### src/rtl/tinytpu_seq_ctrl.sv
// Sequencer for a small systolic array: deserialises X/Y operands, steps the array, then serialises results.
// Optional even-parity bit after each result word when TINYTPU_CTRL_PARITY_EN is defined.
module tinytpu_seq_ctrl #(
    parameter int D_W   = 8,
    parameter int N     = 2,
    parameter int WORD  = 2,
    parameter int ACC_W = 16
) (
    input  logic                     clk,
    input  logic                     rst,
    input  logic                     data_in_x,
    input  logic                     data_in_y,
    input  logic                     load_en,
    input  logic                     init,
    output logic [D_W-1:0]           x_word,
    output logic [D_W-1:0]           y_word,
    output logic                     word_valid,
    output logic                     array_clear,
    output logic                     array_step,
    output logic [$clog2(N*N)-1:0]   res_sel,
    input  logic [ACC_W-1:0]         res_data,
    output logic                     data_out_z,
    output logic                     tx_ready
);

    localparam int NWORDS = N * WORD;
    localparam int STEPS  = WORD + 2 * N - 1;
    localparam int NRES   = N * N;
    localparam int BC_W   = $clog2(D_W + 1);
    localparam int WC_W   = $clog2(NWORDS + 1);
    localparam int SC_W   = $clog2(STEPS + 1);
    localparam int TC_W   = $clog2(ACC_W + 1);
    localparam int RS_W   = $clog2(NRES);

    localparam logic [BC_W-1:0] BIT_LAST  = BC_W'(D_W - 1);
    localparam logic [WC_W-1:0] WORD_LAST = WC_W'(NWORDS - 1);
    localparam logic [SC_W-1:0] STEP_LAST = SC_W'(STEPS - 1);
    localparam logic [TC_W-1:0] TX_LAST   = TC_W'(ACC_W - 1);
    localparam logic [RS_W-1:0] RES_LAST  = RS_W'(NRES - 1);

`ifdef TINYTPU_CTRL_PARITY_EN
    typedef enum logic [2:0] {IDLE, LOAD, COMPUTE, TX_LOAD, TX_SHIFT, TX_PAR} state_t;
`else
    typedef enum logic [2:0] {IDLE, LOAD, COMPUTE, TX_LOAD, TX_SHIFT} state_t;
`endif

    state_t            state;
    state_t            state_nxt;
    logic [D_W-1:0]    x_sr;
    logic [D_W-1:0]    y_sr;
    logic [BC_W-1:0]   bit_cnt;
    logic [WC_W-1:0]   word_cnt;
    logic [SC_W-1:0]   step_cnt;
    logic [TC_W-1:0]   tx_cnt;
    logic [ACC_W-1:0]  tx_sr;
`ifdef TINYTPU_CTRL_PARITY_EN
    logic              par;
`endif

    logic cap;
    logic word_done;
    logic last_word;
    logic step_last;
    logic tx_last;
    logic res_last;

    // Bits are only accepted while gathering operands; init always wins over load_en.
    assign cap       = load_en && !init && (state == IDLE || state == LOAD);
    assign word_done = cap && (bit_cnt == BIT_LAST);
    assign last_word = (word_cnt == WORD_LAST);
    assign step_last = (step_cnt == STEP_LAST);
    assign tx_last   = (tx_cnt == TX_LAST);
    assign res_last  = (res_sel == RES_LAST);

    always_ff @(posedge clk) begin
        if (rst) begin
            state       <= IDLE;
            x_sr        <= '0;
            y_sr        <= '0;
            x_word      <= '0;
            y_word      <= '0;
            word_valid  <= 1'b0;
            array_clear <= 1'b0;
            bit_cnt     <= '0;
            word_cnt    <= '0;
            step_cnt    <= '0;
            tx_cnt      <= '0;
            tx_sr       <= '0;
            res_sel     <= '0;
`ifdef TINYTPU_CTRL_PARITY_EN
            par         <= 1'b0;
`endif
        end else begin
            state       <= state_nxt;
            word_valid  <= 1'b0;
            array_clear <= init;
            if (init) begin
                bit_cnt  <= '0;
                word_cnt <= '0;
                step_cnt <= '0;
                tx_cnt   <= '0;
                res_sel  <= '0;
            end else begin
                if (cap) begin
                    // LSB arrives first, so shift in at the top and right-justify over D_W bits.
                    x_sr <= {data_in_x, x_sr[D_W-1:1]};
                    y_sr <= {data_in_y, y_sr[D_W-1:1]};
                    if (bit_cnt == BIT_LAST) begin
                        bit_cnt    <= '0;
                        x_word     <= {data_in_x, x_sr[D_W-1:1]};
                        y_word     <= {data_in_y, y_sr[D_W-1:1]};
                        word_valid <= 1'b1;
                        word_cnt   <= last_word ? '0 : word_cnt + 1'b1;
                    end else begin
                        bit_cnt <= bit_cnt + 1'b1;
                    end
                end
                case (state)
                    COMPUTE: begin
                        if (step_last) begin
                            step_cnt <= '0;
                            res_sel  <= '0;
                        end else begin
                            step_cnt <= step_cnt + 1'b1;
                        end
                    end
                    TX_LOAD: begin
                        tx_sr  <= res_data;
                        tx_cnt <= '0;
`ifdef TINYTPU_CTRL_PARITY_EN
                        par    <= ^res_data;
`endif
                    end
                    TX_SHIFT: begin
                        tx_sr <= tx_sr >> 1;
                        if (tx_last) begin
                            tx_cnt <= '0;
`ifndef TINYTPU_CTRL_PARITY_EN
                            res_sel <= res_last ? '0 : res_sel + 1'b1;
`endif
                        end else begin
                            tx_cnt <= tx_cnt + 1'b1;
                        end
                    end
`ifdef TINYTPU_CTRL_PARITY_EN
                    TX_PAR: begin
                        res_sel <= res_last ? '0 : res_sel + 1'b1;
                    end
`endif
                    default: ;
                endcase
            end
        end
    end

    always_comb begin
        state_nxt  = state;
        array_step = 1'b0;
        tx_ready   = 1'b0;
        data_out_z = 1'b0;
        if (init) begin
            state_nxt = IDLE;
        end else begin
            case (state)
                IDLE: begin
                    if (cap) state_nxt = (word_done && last_word) ? COMPUTE : LOAD;
                end
                LOAD: begin
                    if (word_done && last_word) state_nxt = COMPUTE;
                end
                COMPUTE: begin
                    if (step_last) state_nxt = TX_LOAD;
                end
                TX_LOAD: state_nxt = TX_SHIFT;
                TX_SHIFT: begin
                    if (tx_last) begin
`ifdef TINYTPU_CTRL_PARITY_EN
                        state_nxt = TX_PAR;
`else
                        state_nxt = res_last ? IDLE : TX_LOAD;
`endif
                    end
                end
`ifdef TINYTPU_CTRL_PARITY_EN
                TX_PAR: state_nxt = res_last ? IDLE : TX_LOAD;
`endif
                default: state_nxt = IDLE;
            endcase
        end
        case (state)
            COMPUTE: array_step = 1'b1;
            TX_SHIFT: begin
                tx_ready   = 1'b1;
                data_out_z = tx_sr[0];
            end
`ifdef TINYTPU_CTRL_PARITY_EN
            TX_PAR: begin
                tx_ready   = 1'b1;
                data_out_z = par;
            end
`endif
            default: ;
        endcase
    end

endmodule

### config.mk
export PLATFORM = ihp-sg13g2
export DESIGN_NAME = tinytpu_seq_ctrl
export DESIGN_NICKNAME = d
export VERILOG_FILES = /design/src/rtl/tinytpu_seq_ctrl.sv
export SDC_FILE = /design/constraint.sdc
export NUM_CORES = 1
export LEC_CHECK = 0
export BUFFER_PORTS_ARGS = -buffer_cell sg13g2_buf_2
export CAP_MARGIN = 20
export CORE_MARGIN = 25
export CORE_UTILIZATION = 40
export CTS_CLUSTER_DIAMETER = 60
export DETAILED_ROUTE_END_ITERATION = 10
export SKIP_CTS_REPAIR_TIMING = 1
export SLEW_MARGIN = 40
export SYNTH_ARGS = -nofsm -noshare
export SYNTH_HDL_FRONTEND = slang
export SYNTH_SLANG_ARGS = --single-unit
### constraint.sdc
create_clock -name clk -period 1 [get_ports clk]
set_input_delay 0.2 -clock clk [delete_from_list [all_inputs] [get_ports clk]]
set_output_delay 0.2 -clock clk [all_outputs]
set_load 0.01 [all_outputs]
# [After elaboration in Yosys (flattened, before gate mapping)]
# Cells that the tools add are included.
[totals] ff_bits=70 input_bits=22 output_inout_bits=23
[classes] add_sub_neg=5 n_eq_ne=13 muxes=21 n_bitwise=2 n_reduce_logical=17
[ops] operator="case mux 16 bit (2 select lines)" n=1
[ops] operator="two-way mux 3 bit" n=6
[ops] operator="case mux 3 bit (5 select lines)" n=1
[ops] operator="two-way mux 2 bit" n=5
[ops] operator="case mux 5 bit (2 select lines)" n=1
[ops] operator="== test 3 x 2 -> 1 bit (second input constant)" n=3
[ops] operator="adder 3 x 1 -> 3 bit (second input constant)" n=2
[ops] operator="== test 3 bit (second input constant)" n=2
[ops] operator="inequality test 2 bit (second input constant)" n=3
[ops] operator="AND reduction 2 bit" n=3
[ops] operator="AND reduction 3 bit" n=2
[ops] operator="adder 5 x 1 -> 5 bit (second input constant)" n=1
[ops] operator="== test 5 x 4 -> 1 bit (second input constant)" n=1
[ops] operator="two-way mux 5 bit" n=1
[ops] operator="adder 4 x 1 -> 4 bit (second input constant)" n=1
[ops] operator="== test 4 x 3 -> 1 bit (second input constant)" n=1
[ops] operator="logical AND 1 bit" n=4
[ops] operator="two-way mux 1 bit" n=4
[ops] operator="two-way mux 4 bit" n=1
[ops] operator="case mux 2 bit (2 select lines)" n=1
[ops] operator="AND reduction 4 bit" n=1
[ops] operator="nonzero test 2 bit" n=2
[ops] operator="== test 3 x 1 -> 1 bit (second input constant)" n=1
[ops] operator="zero test 3 bit" n=1
[ops] operator="8 further kinds" n=9

# [Depth between registers and ports, before layout]
# Gate-level depths: netlist of run 1.
[logic_depth] ltp_word=8 depth_mapped=7 mapped_depth_nobuf=5

# [Worst setup path after synthesis of run 1]
# No wires, ideal clock.
[synth_timing] path_type="flip-flop to output port" from="register state[2]" to="output data_out_z" arrival_ns=0.825 required_time_ns=0.800 setup_slack_ns=-0.025 stages_incl_launch_ff=6 path_cell_list="dfrbpq_1 > nor2b_2 > nand2_2 > buf_4 > inv_1 > and2_1"
[synth_between] elab_chain_len=2
[synth_rtl] element="from (decl)" line="47" source="state_t state;"
[synth_rtl] element="from (signal assigned)" line="94" source="state <= state_nxt;"
[synth_rtl] element="== test 3 bit" line="190" source="case (state)"
[synth_rtl] element="two-way mux 1 bit" line="190"
[synth_rtl] element="to (decl)" line="22" source="output logic data_out_z,"
# Every way passes these cells.

# [Worst setup path after layout of run 1]
[layout_timing] from="register state[1]" to="output data_out_z"
# Same word-level chain as after synthesis.

==> metrics, run 1 <==
achievable frequency=803 MHz; final hold violation count=0; Yosys cell types=34; mapped cell area=6050 µm²; crit end category=output pin; DR iter-0 viols=124; Max Slew Vio Count=0; CTS buffer count=17; vias in the first global route=2823; Fin Clk Skew=approximately 0.0047 ns; FP Rows=32; crit path max fanout=4; CP arrival=between 1 and 1.5 ns; Crit. Startpoint=state[1]$_SDFFE_PP0P_; post-synthesis to final-layout area growth=38.6%; WL/cell=~21 µm; Metal4 WL=252 µm; R2R depth=9; Final period util=124%; Final Cell Area=8390 µm²; Diodes inserted=0; root buffer cell=buf_4; Final HPWL DP=8350 µm; top_reg_cell synth=dfrbpq_1; Global Route Usage Sum=slightly above 5%; Crit-path slowest cell=dfrbpq_2; die area=roughly 30000 µm²; CTS clock-pin slew for the worst setup and hold paths=approximately 0.03 ns; Slew HR=between 90% and 100%; Synth top cells by count=69 x nand2_1, 68 x dfrbpq_1, 39 x a21oi_1; Yosys reg bits=68; drt pass-1 iters=4; CTS HTree Levels=4; gr ovfl total=0; I/O pin cnt=45; unrepaired setup endpoints after global routing=true; Die W=between 150 and 200 µm; PD cells=706 nW/µm²; initial antenna violation count=0; dpl ws=-0.141 ns; DR vias/cell=~5.1; share of the synthesized area in the top cell type=55.0%; Clock Sink Count=68; max-fanout violation count=1; most area-consuming cells after synthesis=dfrbpq_1 55%, nand2_1 8.3%, a21oi_1 5.8%; FF-to-FF End=bit_cnt[1]$_SDFFE_PP0P_; largest net degree at the start of global routing=17; Most common cell on crit path=buf_2; Post-DP Area=7300 µm²; Routed Antenna Nets=0; Final Critical Period=1.24 ns; most common cell in the netlist=nand2_1; Nets=556; sequential-to-total area share from yosys stat=55.0%; GP Congestion=around 0.47; Metal3 WL=4760 µm; DP Cell Count=501; IO Port Bufs=44; Finished Layout Cells=between 500 and 600; HP Class=primary input to register; Synthesis Warnings=1; FF-to-FF setup slack=-0.12 ns; CTS tree=done; synthesized area per cell=around 18 µm²; Synth area leader=dfrbpq_1; DRT Wirelength=11300 µm; outcome=finished, violations left; failing checks=fanout limit, setup timing; Reg2Reg Launch Point=state[1]$_SDFFE_PP0P_; Setup Total Neg Slack=-4.35 ns; CP Data Required Time=0.80 ns; wl on Metal2=6240 µm; fill count=a little over 800; initial core utilization=40.9%; actual slew at the worst max-slew pin=0.233 ns; Synth Instances=343; latest clock arrival within the worst-skew pair=0.33 ns; Peak VDD IR=10.1 mV; Clock Tree Buf Depth=2; static leakage=450 nW; end of the critical path=data_out_z; DR vias=2768; core area=14800 µm²; # Taps=0; maxcap violations=0; critical-path cell list=buf_2 > nor2b_2 > nand2_2 > buf_8 > inv_8 > and2_1 > buf_2; Worst setup SP type=register; critical path type=register to output pin; global-route wire length before repair=17400 µm; Final setup viols=59; max incr delay on CP=~0.19 ns; post-route setup slack=-0.245 ns; DRC errors left=0; share of cells above drive strength 1=35.7%; die height=173 µm
critical path, delay by kind of cell, from the launching register on:
| kind | cells | cell delay [ns] |
|---|---|---|
| buffers and inverters | 4 | 0.28 |
| and+or+nand+nor | 3 | 0.24 |
| DFF | 1 | 0.19 |
through the flow:
stage / total power, mW / hold slack (ns) / utilization, %
after global routing: 6.14 / 0.0288 / 56.7
after CTS: 5.95 / 0.0384 / 52.4
final: 5.92 / 0.0618 / 56.7
after detailed placement: 3.89 / 0.273 / 49.3
after floorplan: 3.83 / 0.257 / -
after global placement: 3.89 / 0.272 / 49.3
layout make-up:
type / instances / area, µm² / area share, %
multi-input combinational: 248 / 2710 / 32.3
clock inverter: 12 / 65.3 / 0.779
clock buffer: 17 / 392 / 4.67
timing repair buffer: 123 / 1340 / 15.9
inverter: 8 / 56.2 / 0.670
tie: 68 / 494 / 5.88
sequential: 68 / 3330 / 39.7
power breakdown:
group | internal (mW) | switching, mW
Clock | 1.24 | 0.796
Sequential | 3.69 | 0.00449
Combinational | 0.0775 | 0.116
logic make-up after synthesis:
kind of cell | share of synthesized area (%)
mux | 5.10
simple gates | 25.6
compound gates | 8.24
flops | 55.0
xor+xnor | 1.44
other cells | 0.120
buf+inv | 4.47
cells in the final DEF (no fill, tap or decap), types with 2 or more instances in the layout:
master,synthesis,layout
tiehi,1,68
dfrbpq_1,68,66
buf_2,1,61
buf_1,9,42
nand2_2,3,39
nand2_1,69,33
nor2_1,33,32
buf_8,4,30
a21oi_2,1,23
inv_1,8,19
a21oi_1,39,17
mux2_1,17,17
nor2_2,12,13
nor3_2,12,12
nor3_1,9,9
nand3_1,8,8
o21ai_1,7,7
buf_4,4,5
nor2b_1,4,4
nand4_1,4,4
and2_1,3,3
or2_1,3,3
nand2b_1,3,3
xor2_1,3,3
xnor2_1,3,3
a221oi_1,3,3
nand2b_2,2,2
nor4_2,1,2
nor4_1,3,2
and3_1,2,2
buf_16,0,2
dfrbpq_2,0,2
registers in the layout, summed over array words and instances (netlist names), 2 cells and up:
name      count
step_cnt      3
state         3
word_cnt      3
res_sel       2
tx_cnt        5
tx_sr        16
y_word        8
x_sr          7
bit_cnt       4
x_word        8
y_sr          7
metal layers:
metal	part of all wire, %	GRT usage [%]
Metal4	2.2	0
Metal5	0.036	0
Metal2	55	12.7
Metal3	42	7.97
worst min path at each step:
stage	depth (start not counted)	end	start	slack, ns
6_report	3	y_sr[7]$_SDFFE_PP0P_	data_in_y	0.06
5_1_grt	3	y_sr[7]$_SDFFE_PP0P_	data_in_y	0.03
4_1_cts	3	x_word[7]$_SDFFE_PP0P_	data_in_x	0.04
3_5_place_dp	2	word_cnt[2]$_SDFFE_PP0P_	word_cnt[2]$_SDFFE_PP0P_	0.27
3_3_place_gp	2	word_cnt[2]$_SDFFE_PP0P_	word_cnt[2]$_SDFFE_PP0P_	0.27
2_1_floorplan	2	word_cnt[2]$_SDFFE_PP0P_	word_cnt[2]$_SDFFE_PP0P_	0.26
(Power assumes the default switching activity.)
==> inputs of run 2 (changes only) <==
--- a/config.mk
+++ b/config.mk
@@ -11,6 +11,7 @@
 export CORE_UTILIZATION = 40
 export CTS_CLUSTER_DIAMETER = 60
 export DETAILED_ROUTE_END_ITERATION = 10
+export RECOVER_POWER = 25
 export SKIP_CTS_REPAIR_TIMING = 1
 export SLEW_MARGIN = 40
 export SYNTH_ARGS = -nofsm -noshare
==> metrics, run 2 (synthesis gave the netlist of run 1 again) <==
outcome=finished, violations left; failing checks=fanout limit, setup timing; # Taps=0 (unchanged); Final Cell Area=8380 µm² (-0.15%); crit end category=output pin; Clock Tree Buf Depth=2 (unchanged); global-route wire length before repair=17400 µm (unchanged); share of cells above drive strength 1=34.4% (-1.3 points); Slew HR=90.7% (about the same); Max Slew Vio Count=0 (unchanged); largest registers=tx_sr: 16 flops, x_word: 8 flops, y_word: 8 flops; DR iter-0 viols=116 (-6.5%); drt pass-1 iters=4 (unchanged); wl on Metal2=6270 µm (+0.35%); achievable frequency=804 MHz (about the same); gr ovfl total=0 (unchanged); CTS tree=done; Final Critical Period=1.24 ns (-0.000172 ns); fin util=56.6% (-0.086 points); commonest non-fill, non-tap cells in the layout=68 x tiehi, 66 x dfrbpq_1, 54 x buf_2; initial core utilization=40.9% (unchanged); actual slew at the worst max-slew pin=0.233 ns (+0.00000119 ns); Clock Sink Count=68 (unchanged); CTS buffer count=17 (unchanged); static leakage=449 nW (-0.13%); Fin Clk Skew=0.00473 ns (-0.000000140 ns); initial antenna violation count=0 (unchanged); critical path type=register to output pin; latest clock arrival within the worst-skew pair=0.33 ns (about the same); PD cells=707 nW/µm² (+0.11%); GP Congestion=0.470 (unchanged); crit path max fanout=4 (unchanged); hold slack=0.0616 ns (-0.000201 ns); Post-DP Area=7300 µm² (unchanged); DP Cell Count=501 (unchanged); root buffer cell=buf_4; CTS HTree Levels=4 (unchanged); fill count=816 (+0.49%); DR vias/cell=5.12 (+0.54%); Biggest register=tx_sr; Finished Layout Cells=544 (unchanged); WL/cell=20.7 µm (about the same); final hold violation count=0 (unchanged); CP Data Required Time=0.80 ns (about the same); DR vias=2783 (+0.54%); Global Route Usage Sum=5.04% (unchanged); I/O pin cnt=45 (unchanged); Routed Antenna Nets=0 (unchanged); Setup Total Neg Slack=-4.41 ns (-0.0631 ns); Nets=556 (unchanged); Final setup viols=59 (unchanged); CP arrival=1.04 ns (about the same); die height=173 µm (unchanged); Final period util=124% (about the same); Diodes inserted=0 (unchanged); Largest register FFs=16 (unchanged); commonest non-fill, non-tap cell in the layout=tiehi; CTS clock-pin slew for the worst setup and hold paths=0.03 ns (about the same); core area=14800 µm² (unchanged); post-route setup slack=-0.244 ns (+0.000172 ns); IO Port Bufs=44 (unchanged); FP Rows=32 (unchanged); unrepaired setup endpoints after global routing=true; HP Class=primary input to register; Pwr Total=5.92 mW (about the same); Worst setup SP type=register; post-synthesis to final-layout area growth=38.4%; Final HPWL DP=8350 µm (unchanged); Metal3 WL=4780 µm (+0.23%); die area=29900 µm² (unchanged); largest net degree at the start of global routing=17 (unchanged); Die W=173 µm (unchanged); DRT Wirelength=11300 µm (about the same); Peak VDD IR=10.1 mV (about the same); vias in the first global route=2823 (unchanged); DRC errors left=0 (unchanged); Metal4 WL=223 µm (-12%); dpl ws=-0.141 ns (unchanged); maxcap violations=0 (unchanged); max-fanout violation count=1 (unchanged)
run 2: cell count changes in the layout (fill, tap and decap cells not counted):
cell,before,now
buf_2,61,54
buf_1,42,49
run 2: cell type report:
type | count | area [µm²] | area share, %
clock inverter | 12 | 65.3 | 0.780
sequential | 68 | 3330 | 39.8
multi-input combinational | 248 | 2710 | 32.4
clock buffer | 17 | 392 | 4.68
timing repair buffer | 123 | 1320 | 15.8
inverter | 8 | 56.2 | 0.671
tie | 68 | 494 | 5.89
run 2: where the power goes:
group	internal, mW	total (mW)	switching (mW)
combinational	0.0766	0.192	0.116
clock	1.24	2.03	0.795
sequential	3.69	3.69	0.00441
total	5.01	5.92	0.915
run 2: path summary, 6_finish.rpt:
kind | startpoint | to | slack, ns | cells past startpoint
setup / recovery | state[1]$_SDFFE_PP0P_ | data_out_z | -0.24 | 7
hold / removal | data_in_y | y_sr[7]$_SDFFE_PP0P_ | 0.06 | 3
setup reg to reg | state[1]$_SDFFE_PP0P_ | bit_cnt[1]$_SDFFE_PP0P_ | -0.12 | 9
hold reg to reg | word_cnt[2]$_SDFFE_PP0P_ | word_cnt[2]$_SDFFE_PP0P_ | 0.28 | 2
run 2: critical path: stages (launching register included):
cell      delay (ns)
dfrbpq_2        0.19
buf_2           0.08
nor2b_2         0.06
nand2_2         0.09
buf_8           0.10
inv_8           0.02
and2_1          0.09
buf_2           0.08
run 2: metal layers:
layer,track usage [%],part of all wire (%),vias up
Metal5,0,0.035,-
Metal4,0,2.0,2
Metal2,12.7,56,1197
Metal1,-,-,1535
Metal3,7.97,42,49
==> inputs of run 3 (changes only) <==
--- a/config.mk
+++ b/config.mk
@@ -5,12 +5,12 @@
 export SDC_FILE = /design/constraint.sdc
 export NUM_CORES = 1
 export LEC_CHECK = 0
-export BUFFER_PORTS_ARGS = -buffer_cell sg13g2_buf_2
 export CAP_MARGIN = 20
 export CORE_MARGIN = 25
 export CORE_UTILIZATION = 40
 export CTS_CLUSTER_DIAMETER = 60
 export DETAILED_ROUTE_END_ITERATION = 10
+export DONT_BUFFER_PORTS = 1
 export RECOVER_POWER = 25
 export SKIP_CTS_REPAIR_TIMING = 1
 export SLEW_MARGIN = 40
==> metrics, run 3 (synthesis gave the netlist of run 1 again) <==
hold slack=0.0190 ns (-0.0426 ns); core area=14800 µm² (unchanged); IO Port Bufs=0 (-100%); post-route setup slack=-0.198 ns (+0.0463 ns); actual slew at the worst max-slew pin=0.855 ns (+0.622 ns); Global Route Usage Sum=4.79% (-0.25 points); DP Cell Count=440 (-12%); HP Class=primary input to register; die area=29900 µm² (unchanged); fill count=814 (-0.25%); vias in the first global route=2611 (-7.5%); commonest non-fill, non-tap cells in the layout=68 x tiehi, 65 x dfrbpq_1, 38 x nand2_2; DR vias/cell=5.28 (+3.2%); latest clock arrival within the worst-skew pair=0.33 ns (about the same); GP Congestion=0.468 (-0.40%); Biggest register=tx_sr; Nets=506 (-9.0%); max incr delay on CP=0.20 ns (about the same); Final period util=120% (-4.6 points); CP arrival=1.38 ns (+0.34 ns); Crit-path slowest cell=dfrbpq_2; Slew HR=65.9% (-25 points); Final Critical Period=1.20 ns (-0.0463 ns); post-synthesis to final-layout area growth=33.5%; CTS clock-pin slew for the worst setup and hold paths=0.03 ns (about the same); initial antenna violation count=0 (unchanged); CTS HTree Levels=4 (unchanged); static leakage=469 nW (+4.2%); Final setup viols=58 (-1.7%); global-route wire length before repair=16300 µm (-6.1%); die height=173 µm (unchanged); Worst Path Buf+Inv=4 (unchanged); initial core utilization=40.9% (unchanged); Final HPWL DP=7720 µm (-7.5%); max-fanout violation count=3 (+2); Largest register FFs=16 (unchanged); DR iter-0 viols=132 (+14%); crit path max fanout=8 (+4); achievable frequency=835 MHz (+3.9%); Worst setup SP type=register; I/O pin cnt=45 (unchanged); Max Slew Vio Count=0 (unchanged); largest registers=tx_sr: 16 flops, x_word: 8 flops, y_word: 8 flops; FP Rows=32 (unchanged); CP Data Required Time=1.18 ns (+0.38 ns); CTS tree=done; drt pass-1 iters=4 (unchanged); PD cells=727 nW/µm² (+2.9%); DR vias=2607 (-6.3%); CTS buffer count=17 (unchanged); Clock Tree Buf Depth=2 (unchanged); # Taps=0 (unchanged); crit end category=register; maxcap violations=0 (unchanged); share of cells above drive strength 1=32.0% (-2.4 points); Clock Sink Count=68 (unchanged); critical-path cell list=buf_1 > or2_1 > buf_2 > nor3_1 > nand2_2 > buf_8 > buf_16 > nand2_2 > a21oi_2; Most common cell on crit path=nand2_2; DRT Wirelength=11300 µm (-0.13%); gr ovfl total=0 (unchanged); WL/cell=22.8 µm (+10%); largest net degree at the start of global routing=51 (+34); Fin Clk Skew=0.00422 ns (-0.000509 ns); commonest non-fill, non-tap cell in the layout=tiehi; outcome=finished, violations left; Peak VDD IR=16.4 mV (+62%); fin util=54.6% (-2.0 points); failing checks=fanout limit, setup timing; final hold violation count=0 (unchanged); Die W=173 µm (unchanged); unrepaired setup endpoints after global routing=true; critical path type=register to register; Finished Layout Cells=494 (-9.2%); Routed Antenna Nets=0 (unchanged); delay-heaviest family, CP=simple AND/OR/NAND/NOR gates; Diodes inserted=0 (unchanged); root buffer cell=buf_4; DRC errors left=0 (unchanged)
[run 3: cell types whose count changed in the layout (fill, tap and decap cells not counted), moves of 2 or more]
cell,previous run,this run
a21oi_2,23,28
buf_2,54,14
nor3_2,12,14
a21oi_1,17,12
buf_1,49,32
buf_8,30,34
dlygate4sd3_1,0,5
buf_4,5,3
nor3_1,9,7
[run 3: power breakdown]
part           internal, mW  switching, mW
Combinational        0.0549          0.105
Clock                  1.24          0.783
Sequential             3.69        0.00616
Total                  4.99          0.895
[run 3: through the flow]
stage	area, µm²	TNS (ns)	setup slack, ns	total power [mW]
6_report	8080	-6.83	-0.198	5.88
5_1_grt	8080	-10.74	-0.265	6.07
4_1_cts	7250	-2.75	-0.382	5.87
3_5_place_dp	6790	-1.77	-0.0760	3.83
2_1_floorplan	6540	0	0.0102	3.83
3_3_place_gp	6790	-1.10	-0.0515	3.83
[run 3: path summary, 6_finish.rpt]
kind / end / start / slack (ns) / cells after the start
setup / recovery: x_word[3]$_SDFFE_PP0P_ / state[2]$_SDFFE_PP0P_ / -0.20 / 9
hold / removal: tx_sr[15]$_SDFFE_PP0P_ / init / 0.02 / 3
setup reg to reg: x_word[3]$_SDFFE_PP0P_ / state[2]$_SDFFE_PP0P_ / -0.20 / 9
hold reg to reg: tx_cnt[4]$_SDFFE_PP0P_ / tx_cnt[4]$_SDFFE_PP0P_ / 0.29 / 1
[run 3: layout make-up]
type / instances / area (µm²) / share of cell area, %
sequential: 68 / 3340 / 41.3
multi-input combinational: 248 / 2750 / 34.1
timing repair buffer: 73 / 985 / 12.2
tie: 68 / 494 / 6.11
clock buffer: 17 / 392 / 4.85
clock inverter: 12 / 65.3 / 0.808
inverter: 8 / 56.2 / 0.696
[run 3: worst reg2reg max path, stage by stage (launching register included)]
cell and delay (ns):
dfrbpq_2 0.20, buf_1 0.07, or2_1 0.12, buf_2 0.09
nor3_1 0.15, nand2_2 0.13, buf_8 0.12, buf_16 0.08
nand2_2 0.04, a21oi_2 0.05
[run 3: metal layers]
metal,vias up,part of all wire (%),global-route usage [%],wire [µm]
Metal4,0,2.1,0,239
Metal5,-,0,0,0
Metal2,1133,56,12.1,6260
Metal3,45,42,7.50,4760
Metal1,1429,-,-,-
